### config.mk
export PLATFORM = ihp-sg13g2
export DESIGN_NAME = instr_refill_ctrl_flat
export DESIGN_NICKNAME = d
export VERILOG_FILES = /design/src/rtl/instr_refill_if.sv /design/src/rtl/instr_refill_ctrl.sv /design/src/flat_wrapper.sv
export SDC_FILE = /design/constraint.sdc
export NUM_CORES = 1
export LEC_CHECK = 0
export BUFFER_PORTS_ARGS = -buffer_cell sg13g2_buf_2
export CELL_PAD_IN_SITES_DETAIL_PLACEMENT = 0
export CELL_PAD_IN_SITES_GLOBAL_PLACEMENT = 2
export CORE_ASPECT_RATIO = 1.25
export CORE_MARGIN = 20
export CORE_UTILIZATION = 30
export DETAILED_ROUTE_END_ITERATION = 7
export PLACE_DENSITY_LB_ADDON = 0.1
export SYNTH_ARGS = -nofsm -noshare
export SYNTH_HDL_FRONTEND = slang
export SYNTH_SLANG_ARGS = --single-unit
### constraint.sdc
create_clock -name clock -period 3.1 [get_ports clock]
set_input_delay 0.31 -clock clock [delete_from_list [all_inputs] [get_ports clock]]
set_output_delay 0.31 -clock clock [all_outputs]
set_load 0.03 [all_outputs]
### src/rtl/instr_refill_if.sv
// rtl/instr_refill_if.sv - memory read and cache write signal bundle for instr_refill_ctrl
//
// Groups the word-read request/response channel and the fetch-stage
// cache write / fault report signals.
//   master : the refill controller (drives requests, cache write, fault)
//   slave  : the memory system and fetch stage (drive ready and responses)
`ifndef VLEN
`define VLEN 32
`endif

interface instr_refill_if;
    logic                   mem_req_valid;
    logic                   mem_req_ready;
    logic [`VLEN-1:2]       mem_req_addr;
    logic                   mem_rsp_valid;
    logic [31:0]            mem_rsp_data;
    logic                   mem_rsp_error;
    logic [`VLEN-1:5]       cache_port_addr;
    logic [7:0][31:0]       cache_port_data;
    logic                   cache_port_set;
    logic                   fault;
    logic [`VLEN-1:5]       fault_vaddr;

    modport master (
        output mem_req_valid, mem_req_addr,
        input  mem_req_ready,
        input  mem_rsp_valid, mem_rsp_data, mem_rsp_error,
        output cache_port_addr, cache_port_data, cache_port_set,
        output fault, fault_vaddr
    );

    modport slave (
        input  mem_req_valid, mem_req_addr,
        output mem_req_ready,
        output mem_rsp_valid, mem_rsp_data, mem_rsp_error,
        input  cache_port_addr, cache_port_data, cache_port_set,
        input  fault, fault_vaddr
    );
endinterface

### src/rtl/instr_refill_ctrl.sv
// rtl/instr_refill_ctrl.sv - instruction cache line refill controller
//
// On a fetch miss, reads the 8-word line with up to MAX_OUTSTANDING word
// reads in flight, then writes the whole line into the fetch-stage cache,
// or reports an access fault if any word came back with an error.
//   clock, reset    : sole clock, synchronous active-high reset
//   stall           : holds the cache write / fault report pending
//   miss, miss_vaddr: fetch miss request and its line address
//   abort           : redirect/flush, abandons the current refill
//   busy            : high whenever a refill is in progress
//   bus             : memory request/response and cache write/fault signals
`ifndef VLEN
`define VLEN 32
`endif

module instr_refill_ctrl #(
    parameter int MAX_OUTSTANDING = 2
) (
    input  logic             clock,
    input  logic             reset,
    input  logic             stall,
    input  logic             miss,
    input  logic [`VLEN-1:5] miss_vaddr,
    input  logic             abort,
    output logic             busy,
    instr_refill_if.master   bus
);
    typedef enum logic [2:0] {IDLE, FETCH, DRAIN, WRITE, FAULT} state_t;

    localparam logic [3:0] MAX_OS = 4'(MAX_OUTSTANDING);

    state_t           state, state_next;
    logic [`VLEN-1:5] line_addr;
    logic [7:0][31:0] buffer;
    logic [3:0]       req_cnt, rsp_cnt;
    logic             err, aborted;
    logic [3:0]       in_flight;
    logic             rsp_take, rsp_fault, req_valid, req_fire, start;
    logic             set, flt;

    assign in_flight = req_cnt - rsp_cnt;
    assign start     = (state == IDLE) && miss && !abort;

    // Responses with nothing outstanding (e.g. stragglers after reset) are dropped.
    assign rsp_take  = bus.mem_rsp_valid && (req_cnt != rsp_cnt)
                       && (state == FETCH || state == DRAIN);
    assign rsp_fault = rsp_take && bus.mem_rsp_error;

    // An error beat blocks a request in its own cycle, not just from the next one.
    assign req_valid = (state == FETCH) && !abort && !err && !rsp_fault
                       && !req_cnt[3] && (in_flight < MAX_OS);
    assign req_fire  = req_valid && bus.mem_req_ready;

    assign bus.mem_req_valid   = req_valid;
    assign bus.mem_req_addr    = {line_addr, req_cnt[2:0]};
    assign bus.cache_port_set  = set;
    assign bus.cache_port_addr = line_addr;
    assign bus.cache_port_data = buffer;
    assign bus.fault           = flt;
    assign bus.fault_vaddr     = line_addr;

    always_ff @(posedge clock) begin
        if (reset) state <= IDLE;
        else       state <= state_next;
    end

    always_comb begin
        state_next = state;
        set        = 1'b0;
        flt        = 1'b0;
        busy       = (state != IDLE);
        case (state)
            IDLE: begin
                if (start) state_next = FETCH;
            end
            FETCH: begin
                if (abort || err || rsp_fault) state_next = DRAIN;
                else if (rsp_cnt == 4'd8)      state_next = WRITE;
            end
            DRAIN: begin
                // An abort anywhere in this refill suppresses the fault report.
                if (rsp_cnt == req_cnt)
                    state_next = (err && !aborted && !abort) ? FAULT : IDLE;
            end
            WRITE: begin
                set = !abort;
                if (abort || !stall) state_next = IDLE;
            end
            FAULT: begin
                flt = !abort;
                if (abort || !stall) state_next = IDLE;
            end
            default: state_next = IDLE;
        endcase
    end

    always_ff @(posedge clock) begin
        if (reset) begin
            req_cnt <= 4'd0;
            rsp_cnt <= 4'd0;
            err     <= 1'b0;
            aborted <= 1'b0;
        end else if (start) begin
            req_cnt <= 4'd0;
            rsp_cnt <= 4'd0;
            err     <= 1'b0;
            aborted <= 1'b0;
        end else begin
            if (req_fire) req_cnt <= req_cnt + 4'd1;
            if (rsp_take) begin
                rsp_cnt <= rsp_cnt + 4'd1;
                if (bus.mem_rsp_error) err <= 1'b1;
            end
            if (abort && (state == FETCH || state == DRAIN)) aborted <= 1'b1;
        end
    end

    // Line address and data buffer carry no reset; they are only read once written.
    always_ff @(posedge clock) begin
        if (start)    line_addr <= miss_vaddr;
        if (rsp_take) buffer[rsp_cnt[2:0]] <= bus.mem_rsp_data;
    end
endmodule

### src/flat_wrapper.sv
// flat-port wrapper written by rule: the top's interface ports become plain ports
module instr_refill_ctrl_flat 
#(
    parameter int MAX_OUTSTANDING = 2
)
  (clock, reset, stall, miss, miss_vaddr, abort, busy, bus_mem_req_valid, bus_mem_req_addr, bus_mem_req_ready, bus_mem_rsp_valid, bus_mem_rsp_data, bus_mem_rsp_error, bus_cache_port_addr, bus_cache_port_data, bus_cache_port_set, bus_fault, bus_fault_vaddr);
  instr_refill_if bus_i ();
  input  logic clock;
  input  logic reset;
  input  logic stall;
  input  logic miss;
  input  logic [`VLEN-1:5] miss_vaddr;
  input  logic abort;
  output logic busy;
  output wire logic [$bits(bus_i.mem_req_valid)-1:0] bus_mem_req_valid;
  output wire logic [$bits(bus_i.mem_req_addr)-1:0] bus_mem_req_addr;
  input wire logic [$bits(bus_i.mem_req_ready)-1:0] bus_mem_req_ready;
  input wire logic [$bits(bus_i.mem_rsp_valid)-1:0] bus_mem_rsp_valid;
  input wire logic [$bits(bus_i.mem_rsp_data)-1:0] bus_mem_rsp_data;
  input wire logic [$bits(bus_i.mem_rsp_error)-1:0] bus_mem_rsp_error;
  output wire logic [$bits(bus_i.cache_port_addr)-1:0] bus_cache_port_addr;
  output wire logic [$bits(bus_i.cache_port_data)-1:0] bus_cache_port_data;
  output wire logic [$bits(bus_i.cache_port_set)-1:0] bus_cache_port_set;
  output wire logic [$bits(bus_i.fault)-1:0] bus_fault;
  output wire logic [$bits(bus_i.fault_vaddr)-1:0] bus_fault_vaddr;
  assign bus_mem_req_valid = bus_i.mem_req_valid;
  assign bus_mem_req_addr = bus_i.mem_req_addr;
  assign bus_i.mem_req_ready = bus_mem_req_ready;
  assign bus_i.mem_rsp_valid = bus_mem_rsp_valid;
  assign bus_i.mem_rsp_data = bus_mem_rsp_data;
  assign bus_i.mem_rsp_error = bus_mem_rsp_error;
  assign bus_cache_port_addr = bus_i.cache_port_addr;
  assign bus_cache_port_data = bus_i.cache_port_data;
  assign bus_cache_port_set = bus_i.cache_port_set;
  assign bus_fault = bus_i.fault;
  assign bus_fault_vaddr = bus_i.fault_vaddr;
  instr_refill_ctrl #(.MAX_OUTSTANDING(MAX_OUTSTANDING)) u_core (.clock(clock), .reset(reset), .stall(stall), .miss(miss), .miss_vaddr(miss_vaddr), .abort(abort), .busy(busy), .bus(bus_i));
endmodule
After elaboration in Yosys (flattened, before gate mapping)
Cells that the tools add are included.
{ "op_classes": {"add_sub_neg": 3, "magnitude_cmp": 3, "n_eq_ne": 11, "muxes": 12, "n_reduce_logical": 31} }
{ "ops": {"columns": ["op", "count"], "rows": [
  ["$bwmux W256", 1],
  ["$demux W32 S3", 1],
  ["$mux W32", 1],
  ["$mux W3", 6],
  ["$logic_and A1 B1 Y1", 15],
  ["$pmux W3 S4", 1],
  ["$add A4 B1 Y4 const B", 2],
  ["$eq A3 B2 Y1 const B", 2],
  ["$logic_not A1 Y1", 6],
  ["$eq A4 B4 Y1", 1],
  ["$eq A4 B4 Y1 const B", 1],
  ["$logic_or A1 B1 Y1", 4],
  ["$lt A3 B4 Y1 const B", 1],
  ["$lt A4 B2 Y1 const B", 1],
  ["$ne A2 B1 Y1 const B", 2],
  ["$ne A4 B4 Y1", 1],
  ["$reduce_and A4 Y1", 1],
  ["$reduce_or A2 Y1", 2],
  ["$sub A4 B4 Y4", 1],
  ["$eq A3 B1 Y1 const B", 1],
  ["$eq A3 B3 Y1 const B", 1],
  ["$ge A3 B1 Y1 const B", 1],
  ["$logic_not A3 Y1", 1],
  ["$ne A3 B3 Y1 const B", 1],
  ["other kinds (4)", 5]
]} }
{ "totals": {"regBits": 296, "input_bits": 67, "output_inout_bits": 344, "word_cells": 74} }

Logic depth before layout (Yosys ltp)
{ "logic_depth": {"depth_word": 9, "depth_mapped": 11} }

Worst setup path before layout
Ideal clock, no wire load.
{ "synth_timing": {"kind": "register to register", "startpoint": "register u_core.rsp_cnt[1]", "endpoint": "register u_core.buffer, in the netlist u_core.bus.cache_port_data[33]", "arrival_ns": 1.346, "t_required_ns": 2.978, "setup_slack_ns": 1.632, "stages_incl_launch_ff": 11, "path_buffers": 4, "period_less_slack_ns": 1.468, "cell_sequence": "dfrbpq_1 > buf_16 > xnor2_1 > nand4_1 > buf_4 > and3_1 > buf_4 > nand2_2 > nor3_2 > buf_8 > mux2_1"} }
{ "synth_via": {"elab_chain_len": 5, "word_cells_on_any_way": 9, "cone_classes": "order compare: 2; eq/ne: 1; mux: 3; reduce/logical: 3"} }
{ "synth_rtl": {"columns": ["item", "line_no", "text"], "rows": [
  ["start, declared", "instr_refill_ctrl.sv:35", "logic [3:0] req_cnt, rsp_cnt;"],
  ["start signal, assigned", "instr_refill_ctrl.sv:111", "rsp_cnt <= rsp_cnt + 4'd1;"],
  ["$lt A3 B4 Y1 (implied by the code) or $ge A3 B1 Y1 (tied branches)", "instr_refill_ctrl.sv:121", "if (rsp_take) buffer[rsp_cnt[2:0]] <= bus.mem_rsp_data;"],
  ["$logic_and A1 B1 Y1 (implied by the code)", "instr_refill_ctrl.sv:121", null],
  ["$mux W32 (implied by the code)", "instr_refill_ctrl.sv:121", null],
  ["$demux W32 S3", "instr_refill_ctrl.sv:121", null],
  ["$bwmux W256", "instr_refill_ctrl.sv:121", null],
  ["end signal, assigned by index", "instr_refill_ctrl.sv:121", null],
  ["end, declared", "instr_refill_ctrl.sv:34", "logic [7:0][31:0] buffer;"]
]} }
Several ways; a longest one is shown, not always the timed one.
A chain may end at the register's enable or synchronous reset.

Final worst setup path
{ "layout_timing": {"startpoint": "register u_core.req_cnt[1]", "endpoint": "register u_core.buffer, in the netlist u_core.bus.cache_port_data[245]"} }
{ "layout_via": {"elab_chain_len": 3} }
{ "layout_rtl": {"columns": ["item", "line_no", "text"], "rows": [
  ["start, declared", "instr_refill_ctrl.sv:35", null],
  ["start signal, assigned", "instr_refill_ctrl.sv:109", "if (req_fire) req_cnt <= req_cnt + 4'd1;"],
  ["$ne A4 B4 Y1", "instr_refill_ctrl.sv:45", "assign rsp_take = bus.mem_rsp_valid && (req_cnt != rsp_cnt)"],
  ["$logic_and A1 B1 Y1", "instr_refill_ctrl.sv:45", null],
  ["$logic_and A1 B1 Y1", "instr_refill_ctrl.sv:46", "&& (state == FETCH || state == DRAIN);"]
]} }
Every way passes these cells.

==> results by stage <==
Layout:
- The commonest non-fill, non-tap cell in the layout is buf_2.
- The library cells used most frequently in the layout, excluding fill and tap cells, are buf_2 (414), dfrbpq_1 (296), tiehi (296).
- The combined flip-flop and latch cell area is 14500 um2.
- The count of fill cells added during filler insertion is 4332.
- 0 antenna diodes ended up in the layout.
- Of the cells placed in the final design, the portion with a size suffix greater than 1 is 0.317.
- The area growth from synthesis to layout is 32.8%.
- The number of nets in the final layout is 1566.
- The area of the multi-input gates is 6190 um2.

STA:
- Dividing the final minimum period by the clock period gives 0.677.
- The number of max-fanout violations in the final report came to 0.
- For the final database, setup skew stands at 0.00590 ns.
- The measured slew at the worst slew-check pin is 0.684 ns.
- The number of hold-slack violations in the final timing report is 0.
- Setup violations remaining at the end of the flow were counted as 0.
- Measured against its own limit, the worst slew margin works out to 0.727.
- Subtracting the final worst setup slack from the clock period gives 2.10 ns.
- In the final timing run, aggregate negative setup slack is 0 ns.
- Setup repair after global routing left no endpoint under its margin.
- The number of pins exceeding their max-slew limit in the final report is 0.
- Based on the critical path, the design can be clocked at up to 477 MHz.

Synthesis:
- Counting distinct cell types in the post-synthesis netlist gives 34.
- The synthesized instance count is 822.
- Of the synthesized area, sequential elements account for 0.658.
- The cell area that synthesis handed to floorplanning was 22000 um2.
- The area share of the largest cell type after synthesis is 0.658.
- dfrbpq_1 takes more of the synthesized area than any other cell.
- The synthesized area per cell is 26.8 um2.
- Yosys attributes the largest share of cell area to dfrbpq_1 (66%), mux2_1 (23%), buf_1 (3.2%).
- Among all flip-flop cells after synthesis, the most frequent one is dfrbpq_1.
- The register bit total from synthesis is 296.
- The number of warnings printed during yosys synthesis is 1.

Worst setup path:
- The worst setup path category is reg2reg.
- The family with the most delay on the worst path is simple AND/OR/NAND/NOR gates.
- The endpoint arrival time on the critical path is 2.25 ns.
- The worst path buffer plus inverter count is 2.
- The cell type of the slowest stage on the worst timing path is nand4_1.
- The required arrival time at the worst endpoint is 3.25 ns.
- The worst setup path is launched from a register.
- Of all nets on the critical path, the largest fanout is 8.
- The sort of element at the end of the critical path is a register.
- The worst stage delay on the critical path is 0.61 ns.
- Walking the worst path, the cells encountered are xnor2_1, nand4_1, and3_1, nand4_1, buf_4, buf_2, mux2_1.
- By instance count, the cell type seen most on the critical path is nand4_1.

Hold path:
- The path class of the lowest-slack min-delay path is in2reg.

Floorplanning:
- The starting density of the core is 0.305.
- The overall die area is 96900 um2.
- 411 I/O pins were placed.
- After floorplanning, the core was divided into 79 placement rows.
- The die outline width is 282 um.
- The core region is 72200 um2.
- The y dimension of the die is 343 um.
- The flow inserted 0 tap cells.

Power and ir drop:
- The clock share of power is 0.330.
- The leakage power is 2880 nW.
- Of the total power, the share spent switching nets is 0.207.
- For this design the total switching power over the nets is 2.17 mW.
- The completed layout was analyzed and its total power is 10.5 mW.
- The internal portion of the total power is 8.33 mW.
- The share of total power dissipated in combinational logic is 0.128.
- VDD sags by at most 0.00518 V.
- Of the total power, registers draw 0.541.
- The power density over cell area is 359 nW/um2.

Route:
- For this run, design rule violations remaining after detail routing come to 0.
- The number of DRC markers in iteration 0 is 260.
- Wire segments on Metal3 add up to 26700 um in the final route.
- Before antenna repair, the detailed router went through 4 iterations.
- The count of antenna-violating nets left after detailed routing is 0.
- After detailed routing, no signal wire sits above Metal4.
- The routed design uses 60 um of Metal4 wire.
- The wire length on Metal2 is 27300 um.
- Dividing the detail-routed via count by the number of cells gives 4.97.
- The total routed wirelength is 54000 um.
- Dividing the detail-routed wire length by the instance count gives 36.0 um.
- The routed via count is 7454.

Clock tree:
- The maximum level of the CTS H-tree is 3.
- The CTS buffer count is 46.
- The number of post-CTS setup repair buffers is 0.
- The clock reaches the later pin of the worst-skew pair after 0.27 ns.
- The count of hold-fix buffers inserted at cts is 0.
- The clock tree root driver cell is buf_16.
- No sink is reached through more buffers than the 3 on the longest clock path.
- The clock drives 296 sinks.
- The number of cells upsized or downsized after cts is 0.
- TritonCTS built the clock tree.
- Clock-pin slew was measured on the worst setup and hold paths at 0.03 ns.

Global routing:
- The wire length of the first global-routing pass is 74900 um.
- In the global route stage, overall resource usage came out at 0.0718.
- The largest net degree at the start of global routing is 9.
- The number of global-route vias before repair came to 8267.
- The remaining global-route overflow is 0.
- The initial antenna violation count is 0.

Place:
- The routability congestion estimate from global placement is 0.576.
- The wire-length estimate of the detail-placed layout is 43500 um.
- Buffers placed on the I/O ports in this run total 410.

Run:
- The max-capacitance violation count is 0.

Outcome:
- The flow ran to the end, and the final reports show no timing, DRC or antenna violations.
==> final timing paths <==
check                                                       end               from  slack (ns)  cells after the start
worst min register to register                   u_core.aborted     u_core.aborted        0.29                      2
worst min-delay path                            u_core.state[1]              reset        0.19                      2
worst max-delay path            u_core.bus.cache_port_data[245]  u_core.req_cnt[1]        1.00                      7
worst max register to register  u_core.bus.cache_port_data[245]  u_core.req_cnt[1]        1.00                      7
==> per-stage QoR <==
stage	worst slack, ns	hold slack, ns	instance area [um2]	utilization	instances
after floorplan	1.63	0.262	24200	-	1117
after global placement	0.982	0.277	27000	0.374	1451
after detailed placement	0.924	0.291	27000	0.374	1451
after CTS	0.921	0.145	29300	0.405	1500
after global routing	0.755	0.151	29300	0.405	1500
final	1.00	0.192	29300	0.405	1500
==> power by group through the flow <==
stage | logic, mW | clock network, mW | registers [mW]
global route | 1.43 | 3.67 | 5.72
detailed placement | 1.36 | 0 | 5.73
global placement | 1.37 | 0 | 5.73
finish | 1.35 | 3.47 | 5.69
CTS | 1.37 | 3.52 | 5.69
floorplan | 0.679 | 0 | 5.95
==> cells by family (layout without fill, tap and decap cells) <==
| logic type | Yosys count | after routing | share of synthesized area |
|---|---|---|---|
| flip-flops | 296 | 296 | 0.658 |
| AND/OR/NAND/NOR | 69 | 69 | 0.0311 |
| buffers and inverters | 141 | 524 | 0.0610 |
| multiplexers | 284 | 284 | 0.234 |
| AO/OA/AOI/OAI | 23 | 23 | 0.0106 |
| other | 1 | 296 | 0.000329 |
| XOR/XNOR | 8 | 8 | 0.00527 |
==> synth_stat cells (2+ instances only) <==
| cell type | count |
|---|---|
| a21oi_1 | 11 |
| a221oi_1 | 3 |
| and2_1 | 2 |
| buf_1 | 97 |
| buf_16 | 3 |
| buf_2 | 20 |
| buf_4 | 5 |
| buf_8 | 9 |
| dfrbpq_1 | 296 |
| inv_1 | 7 |
| mux2_1 | 283 |
| nand2_1 | 6 |
| nand2_2 | 2 |
| nand2b_1 | 8 |
| nand3_1 | 4 |
| nand4_1 | 6 |
| nor2_1 | 12 |
| nor2b_1 | 8 |
| nor3_1 | 4 |
| nor3_2 | 4 |
| nor4_1 | 3 |
| o21ai_1 | 7 |
| or3_1 | 4 |
| xnor2_1 | 8 |
==> flip-flops by register name, summed over array words and instances, names as in the netlist <==
name / count
u_core.rsp_cnt: 4
u_core.bus.cache_port_addr: 27
u_core.aborted: 1
u_core.bus.cache_port_data: 256
u_core.err: 1
u_core.req_cnt: 4
u_core.state: 3
==> layer usage <==
layer | vias up | global-route usage
Metal5 | - | 0
Metal4 | 0 | 0
Metal3 | 20 | 0.127
Metal2 | 3354 | 0.164
Metal1 | 4080 | -
==> layout make-up <==
cell class              instances  share of cell area
tie cells                     296              0.0734
multi-input cells             384               0.211
repair buffers                468               0.143
flip-flops and latches        296               0.495
inverters                       7             0.00130
clock buffers                  49              0.0759
No activity file was read; power rests on OpenSTA's default activity.
